<file path="src/rtl/router_output_channel.sv">
// Egress side of a mesh router port: two 1-flit VC buffers drained onto the
// link, with writes and transmits interleaved by the global polarity phase.
module router_output_channel #(
    parameter int DATA_WIDTH = 64,
    parameter int VC_BIT     = 63
) (
    input  logic                  clk,
    input  logic                  reset,
    input  logic                  polarity,
    input  logic                  wr_en,
    input  logic [DATA_WIDTH-1:0] data_in,
    output logic                  ready_even,
    output logic                  ready_odd,
    input  logic                  ready_in,
    output logic                  send_out,
    output logic [DATA_WIDTH-1:0] data_out,
    output logic                  wr_err
);

    logic [DATA_WIDTH-1:0] buf_even_q, buf_even_d;
    logic [DATA_WIDTH-1:0] buf_odd_q, buf_odd_d;
    logic                  full_even_q, full_even_d;
    logic                  full_odd_q, full_odd_d;
    logic                  send_q, send_d;
    logic [DATA_WIDTH-1:0] data_q, data_d;
    logic                  wr_err_q, wr_err_d;

    logic vc;
    logic wr_vc_ok;
    logic wr_tgt_full;
    logic wr_ok;
    logic tx_full;
    logic tx_go;

    // polarity 0: write odd / transmit even; polarity 1: the reverse
    assign vc          = data_in[VC_BIT];
    assign wr_vc_ok    = (vc == !polarity);
    assign wr_tgt_full = polarity ? full_even_q : full_odd_q;
    assign wr_ok       = wr_en && wr_vc_ok && !wr_tgt_full;
    assign tx_full     = polarity ? full_odd_q : full_even_q;
    assign tx_go       = tx_full && ready_in;

    always_comb begin
        buf_even_d  = buf_even_q;
        buf_odd_d   = buf_odd_q;
        full_even_d = full_even_q;
        full_odd_d  = full_odd_q;
        send_d      = 1'b0;
        data_d      = '0;
        wr_err_d    = wr_err_q;

        if (wr_ok) begin
            if (polarity) begin
                buf_even_d  = data_in;
                full_even_d = 1'b1;
            end else begin
                buf_odd_d  = data_in;
                full_odd_d = 1'b1;
            end
        end else if (wr_en) begin
            wr_err_d = 1'b1;
        end

        if (tx_go) begin
            send_d = 1'b1;
            if (polarity) begin
                data_d     = buf_odd_q;
                full_odd_d = 1'b0;
            end else begin
                data_d      = buf_even_q;
                full_even_d = 1'b0;
            end
        end
    end

    always_ff @(posedge clk or negedge reset) begin
        if (!reset) begin
            buf_even_q  <= '0;
            buf_odd_q   <= '0;
            full_even_q <= 1'b0;
            full_odd_q  <= 1'b0;
            send_q      <= 1'b0;
            data_q      <= '0;
            wr_err_q    <= 1'b0;
        end else begin
            buf_even_q  <= buf_even_d;
            buf_odd_q   <= buf_odd_d;
            full_even_q <= full_even_d;
            full_odd_q  <= full_odd_d;
            send_q      <= send_d;
            data_q      <= data_d;
            wr_err_q    <= wr_err_d;
        end
    end

    assign ready_even = !full_even_q;
    assign ready_odd  = !full_odd_q;
    assign send_out   = send_q;
    assign data_out   = data_q;
    assign wr_err     = wr_err_q;

endmodule
</file>
<file path="config.mk">
export PLATFORM = ihp-sg13g2
export DESIGN_NAME = router_output_channel
export DESIGN_NICKNAME = d
export VERILOG_FILES = /design/src/rtl/router_output_channel.sv
export SDC_FILE = /design/constraint.sdc
export NUM_CORES = 1
export LEC_CHECK = 0
export BUFFER_PORTS_ARGS = -buffer_cell sg13g2_buf_1
export CAP_MARGIN = 15
export CORE_ASPECT_RATIO = 2
export CORE_MARGIN = 30
export CORE_UTILIZATION = 55
export CTS_CLUSTER_DIAMETER = 80
export DETAILED_ROUTE_END_ITERATION = 16
export PLACE_DENSITY = 0.79
export REMOVE_ABC_BUFFERS = 1
export SLEW_MARGIN = 20
export SYNTH_ARGS = -nofsm -noshare
export SYNTH_HDL_FRONTEND = slang
export SYNTH_SLANG_ARGS = --single-unit
</file>
<file path="constraint.sdc">
create_clock -name clk -period 1 [get_ports clk]
set_input_delay 0.05 -clock clk [delete_from_list [all_inputs] [get_ports clk]]
set_output_delay 0.05 -clock clk [all_outputs]
set_load 0.02 [all_outputs]
</file>
### Word-level counts from Yosys, hierarchy flattened

Cells that the tools add are included.

| storage, ports and cells | value |
|---|---|
| bits in registers | 196 |
| output and inout port bits | 68 |
| logic and storage cells | 33 |

| operators by class | value |
|---|---|
| equal/unequal tests | 1 |
| muxes and demuxes | 13 |
| bitwise logic cells | 2 |
| reductions and logical operators | 10 |

Operators with widths:

| cell | count |
|---|---|
| 2-to-1 mux 64 bit | 2 |
| 2-to-1 mux 1 bit | 11 |
| AND reduction 2 bit | 3 |
| logical NOT 1 bit | 4 |
| logical AND 1 bit | 3 |
| inverter 1 bit | 2 |
| == test 1 bit | 1 |

### Longest topological paths before layout

Gate-level depths: netlist of run 1.

| depth | value |
|---|---|
| word-level depth | 7 |
| mapped depth | 7 |
| mapped depth without buffers | 3 |

### Worst setup path before layout of run 1

OpenSTA, ideal clock, no wires.

| timing | value |
|---|---|
| path kind | register to register |
| from | register full_odd_q |
| to | register buf_odd_q[10] |
| arrival time | 0.772 ns |
| setup slack | 0.107 ns |
| cell stages (with the launch flop) | 6 |
| clock period less this slack | 0.893 ns |
| path through | dfrbpq_1 -> inv_1 -> and3_2 -> buf_16 -> buf_16 -> mux2_1 |

| on the way | value |
|---|---|
| longest elaborated chain between the ends | 4 |

RTL lines:

| what | RTL line | RTL |
|---|---|---|
| from (decl) | 23 | `logic full_odd_q, full_odd_d;` |
| from (signal assigned) | 89 | `full_odd_q <= full_odd_d;` |
| 2-to-1 mux 1 bit | 38 | `assign wr_tgt_full = polarity ? full_even_q : full_odd_q;` |
| logical NOT 1 bit | 39 | `assign wr_ok = wr_en && wr_vc_ok && !wr_tgt_full;` |
| logical AND 1 bit | 39 |  |
| AND reduction 2 bit (no source line) | -- |  |
| to (signal assigned) | 87 | `buf_odd_q <= buf_odd_d;` |
| to (decl) | 21 | `logic [DATA_WIDTH-1:0] buf_odd_q, buf_odd_d;` |

No other way between the ends.
A chain may end at the register's enable or synchronous reset.

### Final worst setup path of run 1

| timing | value |
|---|---|
| from | input wr_en |
| to | register buf_even_q[0] |

| on the way | value |
|---|---|
| longest elaborated chain between the ends | 3 |

RTL lines:

| what | RTL line | RTL |
|---|---|---|
| from (decl) | 10 | `input logic wr_en,` |
| logical AND 1 bit (2 in a row) | 39 |  |
| AND reduction 2 bit (no source line) | -- |  |
| to (signal assigned) | 86 | `buf_even_q <= buf_even_d;` |
| to (decl) | 20 | `logic [DATA_WIDTH-1:0] buf_even_q, buf_even_d;` |

No other way between the ends.

==> flow_metrics.py, run 1 <==
metrics = {
    "run_status": {
        "run_status": "complete, but fails checks",
        "violations": "fanout limit",
    },
    "setup_path": {
        "cp.arrival_ns": 1.24,
        "cp_data_required_time_ns": 1.25,
        "start_kind": "primary input",
        "cp_top_family": "buffers and inverters",
        "path_class": "primary input to register",
        "r2r_setup_slack_ns": 0.04,
        "cp_slowest_cell": "dlygate4sd3_1",
        "critPathBufInv": 4,
        "critPathCaptureType": "register",
        "slowest_delay_ns": 0.34,
        "path_max_fanout": 8,
        "crit_path_cell_trace": "dlygate4sd3_1 > buf_1 > nor2b_1 > and2_2 > buf_8 > buf_2 > mux2_1",
    },
    "routing": {
        "wl_metal2_mm": 16.6,
        "route.metal3.wl_mm": 11.4,
        "wl_metal4_um": 670,
        "antenna_left": 0,
        "drt_wl_total_mm": 28.7,
        "num_vias": 5235,
        "routed_via_density": 6.22,
        "drc": 0,
        "drt-initial-drc-count": 243,
        "dr.pass1.iters": 4,
        "wl_per_cell_um": 34.1,
    },
    "die": {
        "taps": 0,
        "dieArea_um2": 50100,
        "pin_count": 137,
        "die_h_um": 288,
        "die_width_um": 174,
        "initial_core_util_pct": 55.4,
        "rows": 60,
        "core_um2": 25800,
    },
    "sta": {
        "setup_violations": 0,
        "worst_pin_slew_ns": 0.221,
        "whs_ns": 0.0790,
        "setup-tns-final_ns": 0,
        "timing.final.crit_share_pct": 99.0,
        "drv_fanout": 1,
        "min_period_ns": 0.990,
        "max_slew_margin_pct": 91.2,
        "fin_skew_ns": 0.00730,
        "max_freq_mhz": 1010,
        "maxSlewViolCount": 0,
        "rsz0062_at_grt": "false",
        "hold_violations": 0,
    },
    "logic_synthesis": {
        "synth_seq_cells": 196,
        "synthCells": 508,
        "ys_seq_area_share_pct": 67.2,
        "synth-warning-count": 1,
        "synth.avg_cell_area_um2": 28.1,
        "yosysTopAreaCellShare_pct": 67.2,
        "synth.cell_area_um2": 14300,
        "synth_area_leaders": "dfrbpq_1, mux2_1, a22oi_1",
        "synth.distinct_cells": 18,
        "synth_top_area_cell": "dfrbpq_1",
    },
    "job": {
        "drv_cap": 0,
    },
    "global_route": {
        "grt_max_degree": 17,
        "grt_pass1_wl_mm": 43.2,
        "globalRouteOverflowTotal": 0,
        "grt_pass1_vias": 5597,
        "antenna_found_initial": 0,
        "track_usage_pct": 7.63,
    },
    "layout": {
        "n_fill_cell": 991,
        "area_growth_syn_to_layout_pct": 28.7,
        "drive_gt1_share_pct": 14.6,
        "utilization_pct": 71.3,
        "fin_nets": 908,
        "num_antenna_cells": 0,
    },
    "clock_network": {
        "path_clk_slew_ns": 0.03,
        "cts_num_sinks": 196,
        "cts-htree-levels": 5,
        "cts-buffers-inserted": 49,
        "cts_tree": "done",
        "clock_path_buffers": 3,
        "clock_latency_ns": 0.37,
        "cts-root-buf": "buf_8",
    },
    "worst_hold_path": {
        "hold_class": "primary input to register",
    },
    "pwr": {
        "ir_worst_vdd_uv": 14500,
        "p_leak_nw": 648,
        "power_density_nw_per_um2": 1220,
    },
    "placed_design": {
        "portBuffers": 136,
        "dp_hpwl_mm": 21.2,
        "gp_congestion": 0.531,
    },
}
-- registers in the layout, summed over array words and instances, names as in the netlist --
register / flops
buf_even_q: 64
buf_odd_q: 64
data_out: 64
full_even_q: 1
full_odd_q: 1
send_out: 1
wr_err: 1
-- layer usage --
metal	up-vias	GRT usage, %	part of all wire, %
Metal1	2641	-	-
Metal4	0	0.114	2.3
Metal3	84	10.6	40
Metal2	2510	21.0	58
Metal5	-	0	0
-- kinds of logic (layout without fill, tap and decap cells) --
logic type	Yosys count	count (layout)	synth area share (%)
flip-flops	196	196	67.2
multiplexers	126	126	16.0
AND/OR/NAND/NOR	73	73	4.75
AO/OA/AOI/OAI	71	71	5.34
buffers and inverters	42	375	6.71
-- synth_stat cells (all sizes together) --
cell type / count
a21o: 1
a21oi: 2
a22oi: 65
and2: 2
and3: 1
buf: 38
dfrbpq: 196
inv: 4
mux2: 126
nor2b: 69
o21ai: 3
or2: 1
-- layout by cell type, fill, tap and decap left out --
master,n
and2_1,1
nor2b_1,66
nor2b_2,3
mux2_2,4
a22oi_1,65
buf_1,187
dfrbpq_1,195
and2_2,1
buf_16,16
a21oi_1,2
or2_1,1
dlygate4sd3_1,67
and3_2,1
inv_2,1
o21ai_1,3
mux2_1,122
dfrbpq_2,1
buf_8,62
dlygate4sd2_1,1
inv_1,7
buf_2,25
a21o_1,1
buf_4,9
-- through the flow --
step	std cells	power [mW]	setup slack [ns]	instance area (µm²)
2_1_floorplan	470	14.2	-0.313	13400
3_3_place_gp	710	14.9	0.000239	15600
3_5_place_dp	713	15.1	-0.0388	15600
4_1_cts	835	22.4	-0.0288	18300
5_1_grt	841	23.0	0.000737	18400
6_report	841	22.4	0.0103	18400
-- what timing repair did --
action | CTS | global route
pin swaps | 0 | 1
hold buffers | 68 | 0
setup buffers | 1 | 6
endpoints found under the setup margin | 13 | 53
hold endpoints to repair | 134 | 0
gates resized for setup | 1 | 12
-- final cells by class --
class	count	area, µm²	share of cell area [%]
flip-flops and latches	196	9600	52.2
repair buffers	318	3510	19.1
inverters	4	23.6	0.128
multi-input cells	270	3740	20.3
clock buffers	49	1500	8.18
clock inverters	4	21.8	0.118
-- worst paths after layout --
| check | start | endpoint | cells past startpoint |
|---|---|---|---|
| max | wr_en | buf_even_q[0] | 7 |
| min | polarity | wr_err | 4 |
| max reg2reg | full_odd_q | buf_odd_q[28] | 5 |
| min reg2reg | buf_even_q[63] | buf_even_q[63] | 1 |
| max in group asynchronous | reset | buf_even_q[40] | 6 |
| min in group asynchronous | reset | buf_odd_q[1] | 3 |
-- worst register-to-register path, delay by kind of cell, from the launching register on --
family                 cells  stage delay (ns)
muxes                      1             0.17
and+or+nand+nor            1             0.20
DFF                        1             0.19
buffers and inverters      3             0.28
-- power breakdown --
part / internal, mW / switching, mW
Combinational: 1.26 / 0.873
Sequential: 12.6 / 0.531
Clock: 4.76 / 2.35
Total: 18.6 / 3.76
Note: power is estimated with default switching activity, not from simulation.
==> inputs of run 2 (changes only) <==
--- a/config.mk
+++ b/config.mk
@@ -7,7 +7,6 @@
 export LEC_CHECK = 0
 export BUFFER_PORTS_ARGS = -buffer_cell sg13g2_buf_1
 export CAP_MARGIN = 15
-export CORE_ASPECT_RATIO = 2
 export CORE_MARGIN = 30
 export CORE_UTILIZATION = 55
 export CTS_CLUSTER_DIAMETER = 80
==> flow_metrics.py, run 2 (synthesized netlist as in run 1, its figures left out) <==
metrics = {
    "sta": {
        "setup_violations": 1,
        "drv_fanout": 1,
        "fin_skew_ns": 0.00537,
        "min_period_ns": 1.02,
        "hold_violations": 0,
        "timing.final.crit_share_pct": 102,
        "maxSlewViolCount": 0,
        "fin_ws_ns": -0.0186,
        "worst_pin_slew_ns": 0.216,
        "setup-tns-final_ns": -0.0186,
        "whs_ns": 0.0828,
        "max_freq_mhz": 982,
        "rsz0062_at_grt": "true",
        "max_slew_margin_pct": 91.4,
    },
    "placed_design": {
        "dp_hpwl_mm": 20.4,
        "gp_congestion": 0.546,
        "place_area_um2": 15600,
        "dp.cells": 710,
        "dp_slack_ns": -0.0272,
        "portBuffers": 136,
    },
    "global_route": {
        "grt_max_degree": 17,
        "grt_pass1_vias": 5715,
        "globalRouteOverflowTotal": 0,
        "antenna_found_initial": 0,
        "track_usage_pct": 7.58,
        "grt_pass1_wl_mm": 42.2,
    },
    "routing": {
        "drt-initial-drc-count": 248,
        "num_vias": 5125,
        "dr.pass1.iters": 4,
        "drt_wl_total_mm": 27.9,
        "wl_per_cell_um": 33.4,
        "antenna_left": 0,
        "drc": 0,
        "route.metal3.wl_mm": 12.1,
        "wl_metal2_mm": 15.1,
        "wl_metal4_um": 743,
        "routed_via_density": 6.15,
    },
    "layout": {
        "finalNonFillerCells": 834,
        "final_cell_mix": "dfrbpq_1, buf_1, mux2_1",
        "drive_gt1_share_pct": 14.6,
        "utilization_pct": 71.6,
        "n_fill_cell": 983,
        "final_area_um2": 18300,
        "num_antenna_cells": 0,
        "fin_nets": 901,
        "layout_commonest_cell": "dfrbpq_1",
        "area_growth_syn_to_layout_pct": 27.9,
    },
    "job": {
        "drv_cap": 0,
    },
    "setup_path": {
        "start_kind": "primary input",
        "cp_data_required_time_ns": 1.23,
        "cp.arrival_ns": 1.25,
        "path_class": "primary input to register",
        "critPathCaptureType": "register",
        "path_max_fanout": 8,
    },
    "die": {
        "die_h_um": 221,
        "rows": 42,
        "core_um2": 25500,
        "pin_count": 137,
        "dieArea_um2": 48900,
        "initial_core_util_pct": 56.0,
        "die_width_um": 221,
        "taps": 0,
    },
    "run_status": {
        "run_status": "complete, but fails checks",
        "violations": "fanout limit, setup timing",
    },
    "clock_network": {
        "cts_tree": "done",
        "clock_latency_ns": 0.37,
        "clock_path_buffers": 3,
        "path_clk_slew_ns": 0.03,
        "cts_num_sinks": 196,
        "cts-root-buf": "buf_8",
        "cts-htree-levels": 5,
        "cts-buffers-inserted": 49,
    },
    "pwr": {
        "fin_total_pwr_mw": 22.3,
        "p_leak_nw": 632,
        "power_density_nw_per_um2": 1220,
        "ir_worst_vdd_uv": 11600,
    },
    "worst_hold_path": {
        "hold_class": "primary input to register",
    },
}
-- run 2: changes by cell type in the layout (fill, tap and decap cells not counted), sizes merged --
cell,change
dlygate4sd3,+3
buf,-9
dlygate4sd2,-1
-- run 2: layout make-up --
class / instances / area [µm²] / area share (%)
repair buffers: 311 / 3390 / 18.6
inverters: 4 / 23.6 / 0.129
clock buffers: 49 / 1500 / 8.23
clock inverters: 4 / 21.8 / 0.119
flip-flops and latches: 196 / 9600 / 52.5
multi-input cells: 270 / 3740 / 20.5
-- run 2: what timing repair did --
action	in CTS	in global routing
setup endpoints to repair	10	40
pin swaps	0	0
setup buffers	0	1
gates resized for setup	1	11
hold buffers	70	0
hold endpoints to repair	132	0
-- run 2: worst max-delay path: stages --
cell and delay [ns]:
buf_1 0.09, dlygate4sd3_1 0.39, buf_1 0.12, and2_2 0.15, buf_8 0.10, buf_2 0.13, a22oi_1 0.12, nor2b_1 0.10
-- run 2: final timing paths --
check | from | to | slack (ns) | depth (start not counted)
setup / recovery | polarity | data_out[38] | -0.02 | 8
hold / removal | polarity | wr_err | 0.08 | 4
setup reg to reg | full_even_q | data_out[38] | -0.01 | 5
hold reg to reg | buf_even_q[63] | buf_even_q[63] | 0.28 | 1
max in group asynchronous | reset | buf_odd_q[47] | 0.23 | 5
min in group asynchronous | reset | buf_even_q[27] | 0.39 | 3
-- run 2: power by group --
| group | internal [mW] | switching (mW) |
|---|---|---|
| sequential | 12.6 | 0.534 |
| combinational | 1.23 | 0.863 |
| clock | 4.76 | 2.34 |
-- run 2: layer usage --
metal | GRT usage (%) | part of all wire, % | vias up
Metal5 | 0 | 0 | -
Metal4 | 0.161 | 2.7 | 0
Metal3 | 11.6 | 43 | 82
Metal2 | 19.4 | 54 | 2426
Metal1 | - | - | 2617
==> inputs of run 3 (changes only) <==
==> constraint.sdc (replaced) <==
create_clock -name clk -period 1 [get_ports clk]
set_input_delay 0.1 -clock clk [delete_from_list [all_inputs] [get_ports clk]]
set_output_delay 0.1 -clock clk [all_outputs]
set_load 0.02 [all_outputs]
==> flow_metrics.py, run 3 (synthesized netlist as in run 1, its figures left out) <==
metrics = {
    "routing": {
        "routed_via_density": 6.10,
        "wl_metal4_um": 300,
        "drc": 0,
        "drt-initial-drc-count": 267,
        "drt_wl_total_mm": 27.5,
        "num_vias": 5030,
        "wl_per_cell_um": 33.4,
        "route.metal3.wl_mm": 11.9,
        "dr.pass1.iters": 4,
        "antenna_left": 0,
        "wl_metal2_mm": 15.4,
    },
    "sta": {
        "max_slew_margin_pct": 91.0,
        "max_freq_mhz": 1050,
        "min_period_ns": 0.953,
        "hold_violations": 0,
        "setup_violations": 0,
        "worst_pin_slew_ns": 0.227,
        "fin_skew_ns": 0.00637,
        "setup-tns-final_ns": 0,
        "rsz0062_at_grt": "false",
        "timing.final.crit_share_pct": 95.3,
        "maxSlewViolCount": 0,
        "drv_fanout": 1,
    },
    "run_status": {
        "run_status": "complete, but fails checks",
        "violations": "fanout limit",
    },
    "clock_network": {
        "path_clk_slew_ns": 0.03,
        "cts-buffers-inserted": 49,
        "clock_path_buffers": 3,
        "cts-htree-levels": 5,
        "clock_latency_ns": 0.37,
        "cts_num_sinks": 196,
        "cts-root-buf": "buf_8",
        "cts_tree": "done",
    },
    "setup_path": {
        "path_max_fanout": 8,
        "path_class": "primary input to register",
        "reg2regPathDepth": 5,
        "start_kind": "primary input",
        "cp_data_required_time_ns": 1.25,
        "critPathCaptureType": "register",
        "timing.rr.start": "full_odd_q",
        "timing.rr.end": "buf_odd_q[13]",
        "cp.arrival_ns": 1.20,
        "r2r_setup_slack_ns": 0.05,
    },
    "placed_design": {
        "place_area_um2": 15700,
        "gp_congestion": 0.541,
        "dp_hpwl_mm": 20.6,
        "portBuffers": 136,
        "dp.cells": 707,
    },
    "layout": {
        "area_growth_syn_to_layout_pct": 28.0,
        "fin_nets": 892,
        "num_antenna_cells": 0,
        "finalNonFillerCells": 825,
        "layout_commonest_cell": "dfrbpq_1",
        "drive_gt1_share_pct": 14.9,
        "final_cell_mix": "dfrbpq_1, buf_1, mux2_1",
        "final_area_um2": 18300,
    },
    "die": {
        "die_width_um": 221,
        "initial_core_util_pct": 56.0,
        "pin_count": 137,
        "die_h_um": 221,
        "core_um2": 25500,
        "dieArea_um2": 48900,
        "taps": 0,
        "rows": 42,
    },
    "global_route": {
        "globalRouteOverflowTotal": 0,
        "grt_pass1_wl_mm": 41.6,
        "track_usage_pct": 7.49,
        "antenna_found_initial": 0,
        "grt_pass1_vias": 5611,
        "grt_max_degree": 17,
    },
    "worst_hold_path": {
        "hold_depth": 4,
        "hold_class": "primary input to register",
        "hold_start": "data_in[63]",
        "hold_path_end": "full_odd_q",
    },
    "pwr": {
        "power_density_nw_per_um2": 1220,
        "p_leak_nw": 632,
        "fin_total_pwr_mw": 22.3,
        "ir_worst_vdd_uv": 9520,
    },
    "job": {
        "drv_cap": 0,
    },
}
==> run 3: metrics by stage <==
step / setup slack, ns / utilization (%) / hold WS (ns)
finish: 0.0466 / 71.7 / 0.0330
global placement: 0.0199 / 61.5 / 0.266
detailed placement: -0.0309 / 61.5 / 0.269
global route: 0.00780 / 71.7 / 0.0362
floorplan: -0.313 / - / 0.172
CTS: 0.00537 / 71.6 / 0.0174
==> run 3: layout make-up <==
class	count	area, µm²
clock inverter	4	21.8
fill	995	7230
clock buffer	49	1500
sequential	196	9600
timing repair buffer	302	3400
inverter	4	21.8
multi-input combinational	270	3740
==> run 3: worst max-delay path, stage by stage <==
cell,delay (ns)
dlygate4sd3_1,0.34
buf_1,0.10
nor2b_2,0.13
and2_2,0.14
buf_8,0.10
buf_2,0.11
mux2_1,0.17
==> run 3: routing by layer <==
metal | vias up | share of wire [%] | track usage (%)
Metal1 | 2600 | - | -
Metal2 | 2377 | 56 | 19.2
Metal3 | 53 | 43 | 11.5
Metal4 | 0 | 1.1 | 0.0627
Metal5 | - | 0 | 0
==> run 3: how the worst max path moves through the flow <==
stage / from / endpoint / slack (ns) / depth (start not counted)
after floorplan: full_odd_q / buf_odd_q[0] / -0.31 / 3
after global placement: data_in[63] / buf_odd_q[2] / 0.02 / 6
after detailed placement: polarity / buf_odd_q[2] / -0.03 / 6
after CTS: full_even_q / data_out[63] / 0.005 / 5
after global routing: full_odd_q / buf_odd_q[13] / 0.008 / 5
final: wr_en / buf_even_q[42] / 0.05 / 7
==> run 3: power breakdown <==
| group | total, mW | internal [mW] | switching [mW] |
|---|---|---|---|
| clock network | 7.08 | 4.76 | 2.33 |
| logic | 2.10 | 1.24 | 0.854 |
| registers | 13.1 | 12.6 | 0.528 |
| total | 22.3 | 18.6 | 3.71 |
==> run 3: what timing repair did <==
| action | in CTS | in global routing |
|---|---|---|
| setup buffers | 0 | 0 |
| hold buffers | 65 | 0 |
| setup endpoints to repair | 0 | 19 |
| endpoints found under the hold margin | 129 | 0 |
| gates resized for setup | 0 | 7 |
